--- src/rtl/program_loader.sv ---
// ============================================================================
// Module   : program_loader
// Function : UART byte-stream boot loader. It takes a 32-bit word count
//            followed by that many words, writes them into instruction memory,
//            sends an 8'hAA acknowledge byte, then releases the CPU reset.
// Revision : 1.0 - initial release
// ============================================================================
`default_nettype none

module program_loader #(
  parameter int ADDR_WIDTH = 16
) (
  input  logic                  clk,
  input  logic                  reset,
  input  logic                  rx_valid,
  input  logic [7:0]            rx_data,
  output logic                  rom_wren,
  output logic [ADDR_WIDTH-1:0] rom_address,
  output logic [31:0]           rom_write_data,
  output logic                  tx_valid,
  output logic [7:0]            tx_data,
  input  logic                  tx_ready,
  output logic                  cpu_reset_n,
  output logic                  error
);

  localparam int          IDX_W     = ADDR_WIDTH - 2;
  localparam logic [32:0] MAX_WORDS = 33'd1 << IDX_W;
  localparam logic [7:0]  ACK_BYTE  = 8'hAA;

  localparam logic [2:0] ST_COUNT = 3'd0;
  localparam logic [2:0] ST_DATA  = 3'd1;
  localparam logic [2:0] ST_ACK   = 3'd2;
  localparam logic [2:0] ST_RUN   = 3'd3;
  localparam logic [2:0] ST_ERROR = 3'd4;

  logic [2:0]       state;
  logic [2:0]       state_next;
  logic [1:0]       byte_cnt;
  logic [23:0]      byte_buf;
  logic [31:0]      word_count;
  logic [IDX_W-1:0] word_idx;

  logic             accepting;
  logic             word_done;
  logic             last_word;
  logic [31:0]      assembled;

  logic                  rom_wren_next;
  logic [ADDR_WIDTH-1:0] rom_address_next;
  logic [31:0]           rom_write_data_next;
  logic                  tx_valid_next;
  logic [7:0]            tx_data_next;
  logic                  cpu_reset_n_next;
  logic                  error_next;

  assign accepting = rx_valid && ((state == ST_COUNT) || (state == ST_DATA));
  assign word_done = accepting && (byte_cnt == 2'd3);
  // The incoming byte completes the word directly; only three bytes need storing.
  assign assembled = {rx_data, byte_buf};
  assign last_word = ({{(32-IDX_W){1'b0}}, word_idx} == (word_count - 32'd1));

  // State register
  always_ff @(posedge clk) begin
    if (reset) begin
      state <= ST_COUNT;
    end else begin
      state <= state_next;
    end
  end

  // Next-state logic
  always_comb begin
    state_next = state;
    case (state)
      ST_COUNT: begin
        if (word_done) begin
          if (assembled == 32'd0) begin
            state_next = ST_ACK;
          end else if ({1'b0, assembled} > MAX_WORDS) begin
            state_next = ST_ERROR;
          end else begin
            state_next = ST_DATA;
          end
        end
      end
      ST_DATA: begin
        if (word_done && last_word) begin
          state_next = ST_ACK;
        end
      end
      ST_ACK: begin
        if (tx_ready) begin
          state_next = ST_RUN;
        end
      end
      ST_RUN:   state_next = ST_RUN;
      ST_ERROR: state_next = ST_ERROR;
      default:  state_next = ST_ERROR;
    endcase
  end

  // Byte assembly, word count and word index
  always_ff @(posedge clk) begin
    if (reset) begin
      byte_cnt   <= 2'd0;
      byte_buf   <= 24'd0;
      word_count <= 32'd0;
      word_idx   <= '0;
    end else if (accepting) begin
      byte_cnt <= byte_cnt + 2'd1;
      case (byte_cnt)
        2'd0:    byte_buf[7:0]   <= rx_data;
        2'd1:    byte_buf[15:8]  <= rx_data;
        2'd2:    byte_buf[23:16] <= rx_data;
        default: byte_buf        <= byte_buf;
      endcase
      if (word_done) begin
        if (state == ST_COUNT) begin
          word_count <= assembled;
          word_idx   <= '0;
        end else if (!last_word) begin
          // Held on the last word so a full-capacity load never wraps the index.
          word_idx <= word_idx + 1'b1;
        end
      end
    end
  end

  // Output next-value logic; outputs follow the state being entered
  always_comb begin
    rom_wren_next       = word_done && (state == ST_DATA);
    rom_address_next    = rom_address;
    rom_write_data_next = rom_write_data;
    if (rom_wren_next) begin
      rom_address_next    = {word_idx, 2'b00};
      rom_write_data_next = assembled;
    end
    tx_valid_next    = (state_next == ST_ACK);
    tx_data_next     = (state_next == ST_ACK) ? ACK_BYTE : tx_data;
    cpu_reset_n_next = (state_next == ST_RUN);
    error_next       = (state_next == ST_ERROR);
  end

  // Output registers
  always_ff @(posedge clk) begin
    if (reset) begin
      rom_wren       <= 1'b0;
      rom_address    <= '0;
      rom_write_data <= 32'd0;
      tx_valid       <= 1'b0;
      tx_data        <= 8'd0;
      cpu_reset_n    <= 1'b0;
      error          <= 1'b0;
    end else begin
      rom_wren       <= rom_wren_next;
      rom_address    <= rom_address_next;
      rom_write_data <= rom_write_data_next;
      tx_valid       <= tx_valid_next;
      tx_data        <= tx_data_next;
      cpu_reset_n    <= cpu_reset_n_next;
      error          <= error_next;
    end
  end

endmodule

`default_nettype wire

--- config.mk ---
export PLATFORM = ihp-sg13g2
export DESIGN_NAME = program_loader
export DESIGN_NICKNAME = d
export VERILOG_FILES = /design/src/rtl/program_loader.sv
export SDC_FILE = /design/constraint.sdc
export NUM_CORES = 1
export LEC_CHECK = 0
export BUFFER_PORTS_ARGS = -buffer_cell sg13g2_buf_2
export CORE_MARGIN = 24
export CORE_UTILIZATION = 36
export CTS_CLUSTER_SIZE = 4
export DETAILED_ROUTE_END_ITERATION = 7
export PLACE_DENSITY = 0.52
export REMOVE_ABC_BUFFERS = 1
export SLEW_MARGIN = 40
export SYNTH_ARGS = -nofsm -noshare
export SYNTH_HDL_FRONTEND = slang
export SYNTH_SLANG_ARGS = --single-unit
--- constraint.sdc ---
create_clock -name clk -period 1.6 [get_ports clk]
set_input_delay 0 -clock clk [delete_from_list [all_inputs] [get_ports clk]]
set_output_delay 0 -clock clk [all_outputs]
set_load 0.1 [all_outputs]
--- ihp-sg13g2_excerpts/config.mk ---
# Excerpt of ihp-sg13g2/config.mk
# A value set with ?= is a default, which the design's own settings replace.
export DONT_USE_CELLS += \
sg13g2_lgcp_1 \
sg13g2_sighold \
sg13g2_slgcp_1 \
sg13g2_dfrbp_2
export CORE_MARGIN ?= 17.5
export PLACE_DENSITY ?= 0.65
export MIN_ROUTING_LAYER    ?= Metal2
export MAX_ROUTING_LAYER    ?= Metal5
--- ihp-sg13g2_excerpts/tech.lef ---
# Excerpt of ihp-sg13g2/lef/sg13g2_tech.lef
LAYER Metal1
  TYPE ROUTING ;
  DIRECTION HORIZONTAL ;
  PITCH 0.42 ;
  WIDTH 0.16 ;
END Metal1
LAYER Metal2
  TYPE ROUTING ;
  DIRECTION VERTICAL ;
  PITCH 0.48 ;
  WIDTH 0.20 ;
END Metal2
LAYER Metal3
  TYPE ROUTING ;
  DIRECTION HORIZONTAL ;
  PITCH 0.42 ;
  WIDTH 0.20 ;
END Metal3
LAYER Metal4
  TYPE ROUTING ;
  DIRECTION VERTICAL ;
  PITCH 0.48 ;
  WIDTH 0.20 ;
END Metal4
LAYER Metal5
  TYPE ROUTING ;
  DIRECTION HORIZONTAL ;
  PITCH 0.42 ;
  WIDTH 0.20 ;
END Metal5
# Excerpt of ihp-sg13g2/lef/sg13g2_stdcell.lef
SITE CoreSite
  CLASS CORE ;
  SIZE 0.48 BY 3.78 ;
END CoreSite
--- ihp-sg13g2_excerpts/setRC.tcl ---
# Excerpt of ihp-sg13g2/setRC.tcl
# kohm/um and pF/um, for estimates until the routed wires are extracted.
set_layer_rc -layer Metal2 -resistance 2.53519E-03 -capacitance 1.69121E-04
set_layer_rc -layer Metal3 -resistance 1.54329E-03 -capacitance 1.82832E-04
set_layer_rc -layer Metal4 -resistance 6.31424E-04 -capacitance 1.66454E-04
set_layer_rc -layer Metal5 -resistance 6.84051E-04 -capacitance 8.57431E-05
set_wire_rc -signal -resistance 2.07259E-03 -capacitance 1.73072E-04
set_wire_rc -clock -resistance 2.48603E-03 -capacitance 1.44812E-04
--- ihp-sg13g2_excerpts/cells.lib ---
/* Excerpt of the cell library that the flow read, with its values unchanged. It holds, for a
   selection of cell families, the type with the most total area after synthesis (run 1). Some cells
   of the worst setup path after synthesis (run 1) are included. Delay tables are given for some
   arcs of that path, cut to the rows and columns near its slews and loads. Of an arc's conditions,
   only those that set its delay on the path are kept. The other tables are samples, cut to their
   first index points. Everything else is left out. */
/* ihp-sg13g2/lib/sg13g2_stdcell_typ_1p20V_25C.lib */
library (sg13g2_stdcell_typ_1p20V_25C) {
  delay_model : table_lookup;
  capacitive_load_unit (1,pf);
  leakage_power_unit : "1pW";
  time_unit : "1ns";
  voltage_unit : "1V";
  nom_temperature : 25;
  nom_voltage : 1.2;
  operating_conditions (sg13g2_stdcell_typ_1p20V_25C) {
    process : 1;
    temperature : 25;
    voltage : 1.2;
  }
  power_lut_template (POWER_7x7ds1) {
    variable_1 : input_transition_time;
    variable_2 : total_output_net_capacitance;
  }
  lu_table_template (TIMING_DELAY_7x7ds1) {
    variable_1 : input_net_transition;
    variable_2 : total_output_net_capacitance;
  }
  power_lut_template (passive_POWER_7x1ds1) {
    variable_1 : input_transition_time;
  }
  cell (sg13g2_a21oi_1) {
    area : 9.072;
    cell_leakage_power : 114.477;
    pin (Y) {
      direction : "output";
      function : "!((A1*A2)+B1)";
      max_capacitance : 0.3;
    }
    pin (A1) {
      direction : "input";
      capacitance : 0.00301392;
    }
    pin (A2) {
      direction : "input";
      capacitance : 0.00304949;
    }
    pin (B1) {
      direction : "input";
      capacitance : 0.00287829;
    }
  }
  cell (sg13g2_a221oi_1) {
    area : 14.5152;
    pin (Y) {
      direction : "output";
      function : "!((A1*A2)+(B1*B2)+C1)";
      max_capacitance : 0.3;
      timing () {
        related_pin : "A2";
        timing_sense : negative_unate;
        timing_type : combinational;
        when : "(A1 * B1 * !B2 * !C1)";
        cell_rise (TIMING_DELAY_7x7ds1) {
          index_1 ("0.0186, 0.0966, 0.174");
          index_2 ("0.001, 0.0234");
          values ( \
            "0.118621, 0.318279", \
            "0.148888, 0.349803", \
            "0.16945, 0.373222" \
          );
        }
      }
    }
    pin (A1) {
      direction : "input";
      capacitance : 0.00296655;
    }
    pin (A2) {
      direction : "input";
      capacitance : 0.00300247;
    }
    pin (B1) {
      direction : "input";
      capacitance : 0.00292453;
    }
    pin (B2) {
      direction : "input";
      capacitance : 0.00302059;
    }
    pin (C1) {
      direction : "input";
      capacitance : 0.0028559;
    }
  }
  cell (sg13g2_buf_1) {
    area : 7.2576;
    cell_leakage_power : 110.317;
    pin (X) {
      direction : "output";
      function : "A";
      max_capacitance : 0.3;
    }
    pin (A) {
      direction : "input";
      capacitance : 0.00226339;
    }
  }
  cell (sg13g2_dfrbpq_1) {
    area : 48.9888;
    cell_leakage_power : 510.516;
    pin (Q) {
      direction : "output";
      function : "IQ";
      max_capacitance : 0.3;
      timing () {
        related_pin : "CLK";
        timing_sense : non_unate;
        timing_type : rising_edge;
        cell_fall (TIMING_DELAY_7x7ds1) {
          index_1 ("0.0186, 0.0966");
          index_2 ("0.001, 0.0234, 0.039");
          values ( \
            "0.154285, 0.209118, 0.243731", \
            "0.191894, 0.246853, 0.281603" \
          );
        }
      }
    }
    pin (CLK) {
      direction : "input";
      capacitance : 0.00276968;
      internal_power () {
        rise_power (passive_POWER_7x1ds1) {
          index_1 ("0.0186, 0.0966, 0.174");
          values ( \
            "0.0110468, 0.0106605, 0.0106869" \
          );
        }
      }
    }
    pin (D) {
      direction : "input";
      capacitance : 0.00141962;
    }
    pin (RESET_B) {
      direction : "input";
      capacitance : 0.00508666;
    }
    ff (IQ,IQN) {
      clear : "RESET_B'";
      clocked_on : "CLK";
      next_state : "D";
    }
  }
  cell (sg13g2_mux2_1) {
    area : 18.144;
    pin (X) {
      direction : "output";
      function : "(!S*A0)+(S*A1)";
      max_capacitance : 0.3;
      timing () {
        related_pin : "S";
        timing_sense : negative_unate;
        timing_type : combinational;
        when : "(A0 * !A1)";
        cell_fall (TIMING_DELAY_7x7ds1) {
          index_1 ("0.0966, 0.174, 0.3294");
          index_2 ("0.001, 0.0234");
          values ( \
            "0.171992, 0.237997", \
            "0.193266, 0.259153", \
            "0.223782, 0.289763" \
          );
        }
      }
    }
    pin (A0) {
      direction : "input";
      capacitance : 0.00278055;
    }
    pin (A1) {
      direction : "input";
      capacitance : 0.00288461;
    }
    pin (S) {
      direction : "input";
      capacitance : 0.00505031;
    }
  }
  cell (sg13g2_nand2_1) {
    area : 7.2576;
    cell_leakage_power : 81.2456;
    pin (Y) {
      direction : "output";
      function : "!(A*B)";
      max_capacitance : 0.3;
      internal_power () {
        related_pin : "B";
        rise_power (POWER_7x7ds1) {
          index_1 ("0.0186, 0.0966");
          index_2 ("0.001, 0.0234, 0.039");
          values ( \
            "0.00191815, 0.00206323, 0.00203896", \
            "0.00176814, 0.00192937, 0.00193448" \
          );
        }
      }
    }
    pin (A) {
      direction : "input";
      capacitance : 0.00288593;
    }
    pin (B) {
      direction : "input";
      capacitance : 0.00297812;
    }
  }
  cell (sg13g2_nand4_1) {
    area : 10.8864;
    pin (Y) {
      direction : "output";
      function : "!(A*B*C*D)";
      max_capacitance : 0.3;
      timing () {
        related_pin : "B";
        timing_sense : negative_unate;
        timing_type : combinational;
        cell_fall (TIMING_DELAY_7x7ds1) {
          index_1 ("0.0966, 0.174");
          index_2 ("0.001, 0.0234");
          values ( \
            "0.0971045, 0.281225", \
            "0.115536, 0.311595" \
          );
        }
      }
    }
    pin (A) {
      direction : "input";
      capacitance : 0.00287103;
    }
    pin (B) {
      direction : "input";
      capacitance : 0.00301034;
    }
    pin (C) {
      direction : "input";
      capacitance : 0.00302907;
    }
    pin (D) {
      direction : "input";
      capacitance : 0.00299934;
    }
  }
  cell (sg13g2_nor2_1) {
    area : 7.2576;
    cell_leakage_power : 82.9235;
    pin (Y) {
      direction : "output";
      function : "!(A+B)";
      max_capacitance : 0.3;
    }
    pin (A) {
      direction : "input";
      capacitance : 0.00304068;
    }
    pin (B) {
      direction : "input";
      capacitance : 0.00291906;
    }
  }
  cell (sg13g2_o21ai_1) {
    area : 9.072;
    pin (Y) {
      direction : "output";
      function : "!((A1+A2)*B1)";
      max_capacitance : 0.3;
      timing () {
        related_pin : "A2";
        timing_sense : negative_unate;
        timing_type : combinational;
        cell_rise (TIMING_DELAY_7x7ds1) {
          index_1 ("0.0186, 0.0966");
          index_2 ("0.001, 0.0234");
          values ( \
            "0.0584838, 0.216364", \
            "0.0878974, 0.251992" \
          );
        }
      }
    }
    pin (A1) {
      direction : "input";
      capacitance : 0.00337155;
    }
    pin (A2) {
      direction : "input";
      capacitance : 0.0033406;
    }
    pin (B1) {
      direction : "input";
      capacitance : 0.00320963;
    }
  }
  cell (sg13g2_or4_1) {
    area : 14.5152;
    pin (X) {
      direction : "output";
      function : "(A+B+C+D)";
      max_capacitance : 0.3;
      timing () {
        related_pin : "A";
        timing_sense : positive_unate;
        timing_type : combinational;
        cell_fall (TIMING_DELAY_7x7ds1) {
          index_1 ("0.0186, 0.0966");
          index_2 ("0.001, 0.0234, 0.039");
          values ( \
            "0.186325, 0.273292, 0.314355", \
            "0.21251, 0.299456, 0.341238" \
          );
        }
      }
    }
    pin (A) {
      direction : "input";
      capacitance : 0.00258785;
    }
    pin (B) {
      direction : "input";
      capacitance : 0.00249715;
    }
    pin (C) {
      direction : "input";
      capacitance : 0.00246439;
    }
    pin (D) {
      direction : "input";
      capacitance : 0.00238229;
    }
  }
}
# == Use of the excerpt's cells after synthesis (run 1) ==
# synth_cells_by_type
cell,count,area_um2
dfrbpq_1,125,6123.6
nand2_1,209,1516.8
a21oi_1,111,1007.0
buf_1,62,450.0
nor2_1,31,225.0
o21ai_1,16,145.2
a221oi_1,8,116.1
mux2_1,6,108.9
nand4_1,9,98.0
or4_1,2,29.0
other types (23),143,1569.4
all cells,722,11388.9

# == Cell delays on the worst setup path before layout (run 1) ==
# OpenSTA, ideal clock, no wires.
# synth_path_start
path_kind,register to register
launch_clk_at_ns,0.0000
# synth_path_arcs
cell,arc,edges,in_slew_ns,fanout,load_pF,arc_delay_ns
dfrbpq_1,CLK -> Q,rise -> fall,0.0000,1,0.0036,0.1515
buf_4,A -> X,fall -> fall,0.0218,7,0.0227,0.0790
or4_1,A -> X,fall -> fall,0.0322,1,0.0036,0.2008
buf_4,A -> X,fall -> fall,0.0439,7,0.0320,0.0962
nor4_2,B -> Y,fall -> rise,0.0396,2,0.0102,0.1685
mux2_1,S -> X,rise -> fall,0.1508,1,0.0030,0.1926
a221oi_1,A2 -> Y,fall -> rise,0.0359,1,0.0031,0.1442
nand4_1,B -> Y,rise -> fall,0.1102,2,0.0061,0.1429
buf_4,A -> X,fall -> fall,0.1124,10,0.0330,0.1275
o21ai_1,A2 -> Y,fall -> rise,0.0424,1,0.0051,0.0967
mux2_1,S -> X,rise -> fall,0.0972,1,0.0014,0.1734
# synth_capture
arrival_ns,1.5733
t_required_ns,1.4783
setup_slack_ns,-0.0950

==> impl_metrics.toml, run 1 <==
[run_status]
status = "complete, but fails checks"
failed_checks = "max-fanout violations, negative setup slack"

[synthesis]
syn-instance-count = 722
synth_area_per_cell_um2 = 15.8
synthXorXnorAreaFrac_pct = 1.78
ys_seq_area_share_pct = 53.8
synth_seq_cells = 125
muxShareOfSynthArea_pct = 0.956
synth_cell_types = 33
synth_simple_gate_area_share_pct = 25.3
syn_area_um2 = 11400
synth_compound_area_share_pct = 12.6
yosysWarnings = 1
synth_comb_area_leader = "simple AND/OR/NAND/NOR gates"

[place]
port_buffers = 65
post-dp-hpwl_um = 19000
gp_congestion = 0.500
place_area_um2 = 13200

[sta]
relSlewSlack_pct = 90.1
setup_ws_ns = -0.0745
finClkSkew_ns = 0.00913
drv_slew = 0
drv_fanout = 1
period_share_pct = 105
period_minus_slack_ns = 1.67
worst_pin_slew_ns = 0.248
final-hold-violation-count = 0
max_freq_ghz = 0.597
rsz0062_at_grt = "yes"
setup-violations-final = 17

[grt]
antenna_found_initial = 0
grt_overflow_total = 0
grt_pass1_wl_um = 38800
grt_use_total_pct = 6.56
grt_max_degree = 17
first_global_vias = 5816

[worst_setup_path]
path_cells = "or4_1 -> buf_1 -> buf_4 -> xnor2_1 -> nand4_1 -> a21oi_1 -> nand4_1 -> buf_4 -> buf_8 -> a21o_1 -> a221oi_1"
cpPeakStageDelay_ns = 0.24
cp_slowest_cell = "or4_1"
arrival_ns = 1.89
required_ns = 1.81
end_kind = "flip-flop"
crit_fanout = 6
cp-start-kind = "flip-flop"
worstSetupPathType = "flip-flop to flip-flop"

[finish]
final_cell_mix = "208 x nand2_1, 125 x dfrbpq_1, 125 x tiehi"
syn_to_final_growth_pct = 32.4
fin_nets = 1033
stdcell_area_um2 = 15100
layout_commonest_cell = "nand2_1"
antenna_cells = 0
drive_gt1_share_pct = 14.0
fin_util_pct = 48.8
fillers = 1844

[floorplan]
ioPinCount = 72
start_util_pct = 36.9
die_width_um = 226
die-area_um2 = 51000
dieHeight_um = 226
nWellTaps = 0
core.rowCount = 46
core_um2 = 30900

[drt]
wirelength_um = 24600
drt-initial-drc-count = 224
drc = 0
firstDrtPassIters = 4
num_vias = 5530
wl_per_cell_um = 24.1
ant_nets = 0
vias_per_cell = 5.41

[power]
power.density_nw_per_um2 = 579
swShare_pct = 16.2
peakVddDrop_uv = 21700
share_seq_of_total_power_pct = 49.3
power_switching_mw = 1.41
p_comb_share_pct = 3.1
p_leak_nw = 1070
clkPwrFrac_pct = 47.6
internal-power_mw = 7.33

[run]
max-cap-violations = 0

[clock_network]
clkSinkCount = 125
ctsLongestPathBuffers = 3
h-tree-depth = 5
cts_root_buffer = "buf_8"
path_clk_slew_ns = 0.02
cts_tree = "built"
cts_buffers = 49
clk_latency_ns = 0.37

[min_path]
min_path_type = "input pin to flip-flop"
[critical path: cells and delay by family (launching register included)]
kind                   cells  cell delay, ns
AO/OA/AOI/OAI              3            0.37
buffers and inverters      4            0.38
XOR/XNOR                   1            0.09
AND/OR/NAND/NOR            3            0.51
flip-flops                 1            0.17
[metal layers]
| layer | global-route usage, % | vias up | part of all wire [%] | wire length (um) |
|---|---|---|---|---|
| Metal4 | 0.146 | 0 | 2.1 | 510 |
| Metal3 | 10.1 | 83 | 42 | 10300 |
| Metal5 | 0 | - | 0 | 0 |
| Metal1 | - | 2983 | - | - |
| Metal2 | 16.7 | 2464 | 56 | 13700 |
[what timing repair did]
action                                 in CTS  in global routing
setup buffers                               4                  2
setup endpoints to repair                  14                 23
hold buffers                               11                  0
endpoints found under the hold margin      39                  0
gates resized for setup                    12                  7
pin swaps                                   7                  3
[logic make-up (layout without fill, tap and decap cells)]
| kind of cell | count (synthesis) | after routing |
|---|---|---|
| buf+inv | 81 | 252 |
| compound gates | 148 | 148 |
| simple gates | 346 | 346 |
| other cells | 2 | 131 |
| mux | 6 | 6 |
| xor+xnor | 14 | 14 |
| flops | 125 | 125 |
[cells in the mapped netlist, drive strengths merged]
library cell  number  area share, %
nand3             14            1.1
and3               5           0.56
xor2               6           0.76
or3                4           0.45
mux2               6           0.96
a221oi             8            1.0
o21ai             16            1.3
nor2b              9           0.72
nand3b             7           0.78
nand2b            10           0.80
nand2            209             13
inv               11           0.53
or4                2           0.25
a21o              11            1.2
tiehi              1          0.064
a22oi              2           0.19
and2              11           0.88
dfrbpq           125             54
buf               70            5.0
nor3              13            1.1
tielo              1          0.064
and4               5           0.64
nor4              16            1.8
nor2              31            2.0
nand4              9           0.86
a21oi            111            8.8
or2                1          0.080
xnor2              8            1.0
[layout make-up]
type	count	area [um2]	share of cell area, %
multi-input combinational	514	4680	31.0
inverter	11	59.9	0.397
clock inverter	3	16.3	0.108
timing repair buffer	189	1750	11.6
sequential	125	6120	40.6
tie	131	951	6.30
clock buffer	49	1500	9.97
[registers in the layout, indices dropped and copies added, names as in the netlist]
name,cells
cpu_reset_n,1
state,3
rom_wren,1
word_count,32
tx_data,1
rom_address,14
tx_valid,1
word_idx,14
rom_write_data,32
byte_cnt,2
byte_buf,24
[worst paths after layout]
path,end,slack [ns],depth (start not counted),from
setup / recovery,word_idx[7],-0.07,11,word_count[3]
hold / removal,word_count[28],0.26,4,rx_data[4]
setup reg to reg,word_idx[7],-0.07,11,word_count[3]
hold reg to reg,rom_address[9],0.29,2,rom_address[9]
[metrics by stage]
step / std cells / TNS [ns] / hold WS (ns) / setup slack [ns] / power [mW]
6_report: 1022 / -0.581 / 0.260 / -0.0745 / 8.74
5_1_grt: 1022 / -2.80 / 0.249 / -0.209 / 9.01
4_1_cts: 1021 / -0.235 / 0.244 / -0.0362 / 8.80
3_5_place_dp: 954 / -0.910 / 0.262 / -0.127 / 4.59
3_3_place_gp: 954 / -0.727 / 0.257 / -0.103 / 4.59
2_1_floorplan: 781 / -59.79 / 0.0527 / -0.894 / 4.47
[power by group through the flow]
stage / clock network, mW / registers, mW / logic (mW)
after detailed placement: 0 / 4.34 / 0.245
after global routing: 4.40 / 4.31 / 0.301
after CTS: 4.22 / 4.31 / 0.264
final: 4.16 / 4.31 / 0.267
after floorplan: 0 / 4.34 / 0.129
after global placement: 0 / 4.34 / 0.244
Power figures use the tool's default switching activity.
==> run 2, diff against run 1 <==
==> constraint.sdc (replaced) <==
create_clock -name clk -period 1.6 [get_ports clk]
set_input_delay 0.24 -clock clk [delete_from_list [all_inputs] [get_ports clk]]
set_output_delay 0.24 -clock clk [all_outputs]
set_load 0.1 [all_outputs]
==> run 2 against run 1 <==
Net effect:
- the flow still finishes with violations (max-fanout violations, negative setup slack)
- total power rose by 0.10%
- register-to-register slack got worse by 0.03 ns
- largest cell class unchanged
- cell area fell by 1.4%
==> impl_metrics.toml, run 2 (synthesized netlist as in run 1, its figures left out) <==
[floorplan]
nWellTaps = 0
start_util_pct = 36.9
ioPinCount = 72
dieHeight_um = 226
core.rowCount = 46
die_width_um = 226
core_um2 = 30900
die-area_um2 = 51000

[sta]
setup-tns-final_ns = -1.06
period_share_pct = 106
drv_fanout = 1
period_minus_slack_ns = 1.70
worst_pin_slew_ns = 0.278
setup-violations-final = 18
drv_slew = 0
final-hold-violation-count = 0
max_freq_ghz = 0.588
rsz0062_at_grt = "yes"
setup_ws_ns = -0.0999
relSlewSlack_pct = 88.9
finClkSkew_ns = 0.00653
holdWs_ns = 0.111

[drt]
wirelength_um = 24700
drt-metal2-wl_um = 14100
drt-initial-drc-count = 249
vias_per_cell = 5.33
wl_per_cell_um = 24.3
drc = 0
num_vias = 5414
route.metal3.wl_um = 10200
firstDrtPassIters = 4
ant_nets = 0
wl_metal4_um = 379

[run_status]
failed_checks = "max-fanout violations, negative setup slack"
status = "complete, but fails checks"

[finish]
fin_nets = 1027
drive_gt1_share_pct = 14.1
fin_util_pct = 48.2
top_regs = "rom_write_data x32, word_count x32, byte_buf x24"
antenna_cells = 0
syn_to_final_growth_pct = 30.6
layout_commonest_cell = "nand2_1"
final_cell_mix = "209 x nand2_1, 125 x dfrbpq_1, 125 x tiehi"

[grt]
grt_pass1_wl_um = 38500
first_global_vias = 5755
antenna_found_initial = 0
grt_overflow_total = 0
grt_max_degree = 17
grt_use_total_pct = 6.57

[place]
post-dp-hpwl_um = 19300
port_buffers = 65
pre_cts_ws_ns = -0.118
gp_congestion = 0.501

[clock_network]
cts_buffers = 49
cts_root_buffer = "buf_8"
h-tree-depth = 5
cts_tree = "built"
clk_latency_ns = 0.37
clkSinkCount = 125
cts_hold_buf = 0
path_clk_slew_ns = 0.03
ctsLongestPathBuffers = 3

[power]
power.density_nw_per_um2 = 588
power_mw = 8.75
p_leak_nw = 1070
peakVddDrop_uv = 13000

[worst_setup_path]
cp.buffers_inverters = 2
r2r-start = "word_count[6]"
path_delay_family = "simple AND/OR/NAND/NOR gates"
critPathLaunch = "word_count[6]"
worstSetupPathType = "flip-flop to flip-flop"
cpPeakStageDelay_ns = 0.22
cp-start-kind = "flip-flop"
required_ns = 1.85
end_kind = "flip-flop"
path_cells = "or4_1 -> nor4_2 -> mux2_1 -> a221oi_1 -> nand4_1 -> buf_2 -> buf_2 -> a221oi_1 -> nand2b_1"
arrival_ns = 1.95
cp_slowest_cell = "or4_1"
crit_fanout = 7

[run]
max-cap-violations = 0

[min_path]
min_path_type = "input pin to flip-flop"
min_from = "rx_data[5]"
## run 2: changes by cell type in the layout (fill, tap and decap cells not counted), moves of 2 or more
cell / change
buf_4: -2
nor4_2: -2
a21oi_2: -2
a21oi_1: +2
nor4_1: +2
dlygate4sd3_1: -11
buf_2: +8
## run 2: path summary, 6_finish.rpt
kind	end	slack [ns]	depth (start not counted)
max reg2reg	word_idx[8]	-0.1	9
min reg2reg	rom_address[9]	0.29	2
min	byte_buf[5]	0.11	3
max	word_idx[8]	-0.1	9
## run 2: area by class of cell
type                            instances  area [um2]
Fill cell                            1885       16000
Sequential cell                       125        6120
Multi-Input combinational cell        514        4640
Timing Repair Buffer                  183        1590
Clock buffer                           49        1500
Tie cell                              131         951
Inverter                               11        59.9
Clock inverter                          3        16.3
## run 2: repair_timing
action,CTS,global route
setup buffers,0,3
setup endpoints to repair,18,28
pin swaps,5,3
gates cloned,0,0
gates resized for setup,4,3
## run 2: worst reg2reg max path, stage delays in order (launching register included)
cell,delay (ns)
dfrbpq_1,0.17
or4_1,0.22
nor4_2,0.18
mux2_1,0.21
a221oi_1,0.16
nand4_1,0.16
buf_2,0.15
buf_2,0.10
a221oi_1,0.14
nand2b_1,0.09
## run 2: stage by stage
stage	instances	instance area, um2
finish	1016	14900
detailed placement	961	13300
floorplan	781	11800
CTS	1013	14800
global route	1016	14900
global placement	960	13300
## run 2: power breakdown
group	internal [mW]	switching, mW
combinational	0.0669	0.189
sequential	4.28	0.0258
clock	2.96	1.22
## run 2: per-layer routing
| metal | GRT usage, % | share of wire, % |
|---|---|---|
| Metal4 | 0 | 1.5 |
| Metal5 | 0 | 0 |
| Metal3 | 9.94 | 41 |
| Metal2 | 17.1 | 57 |
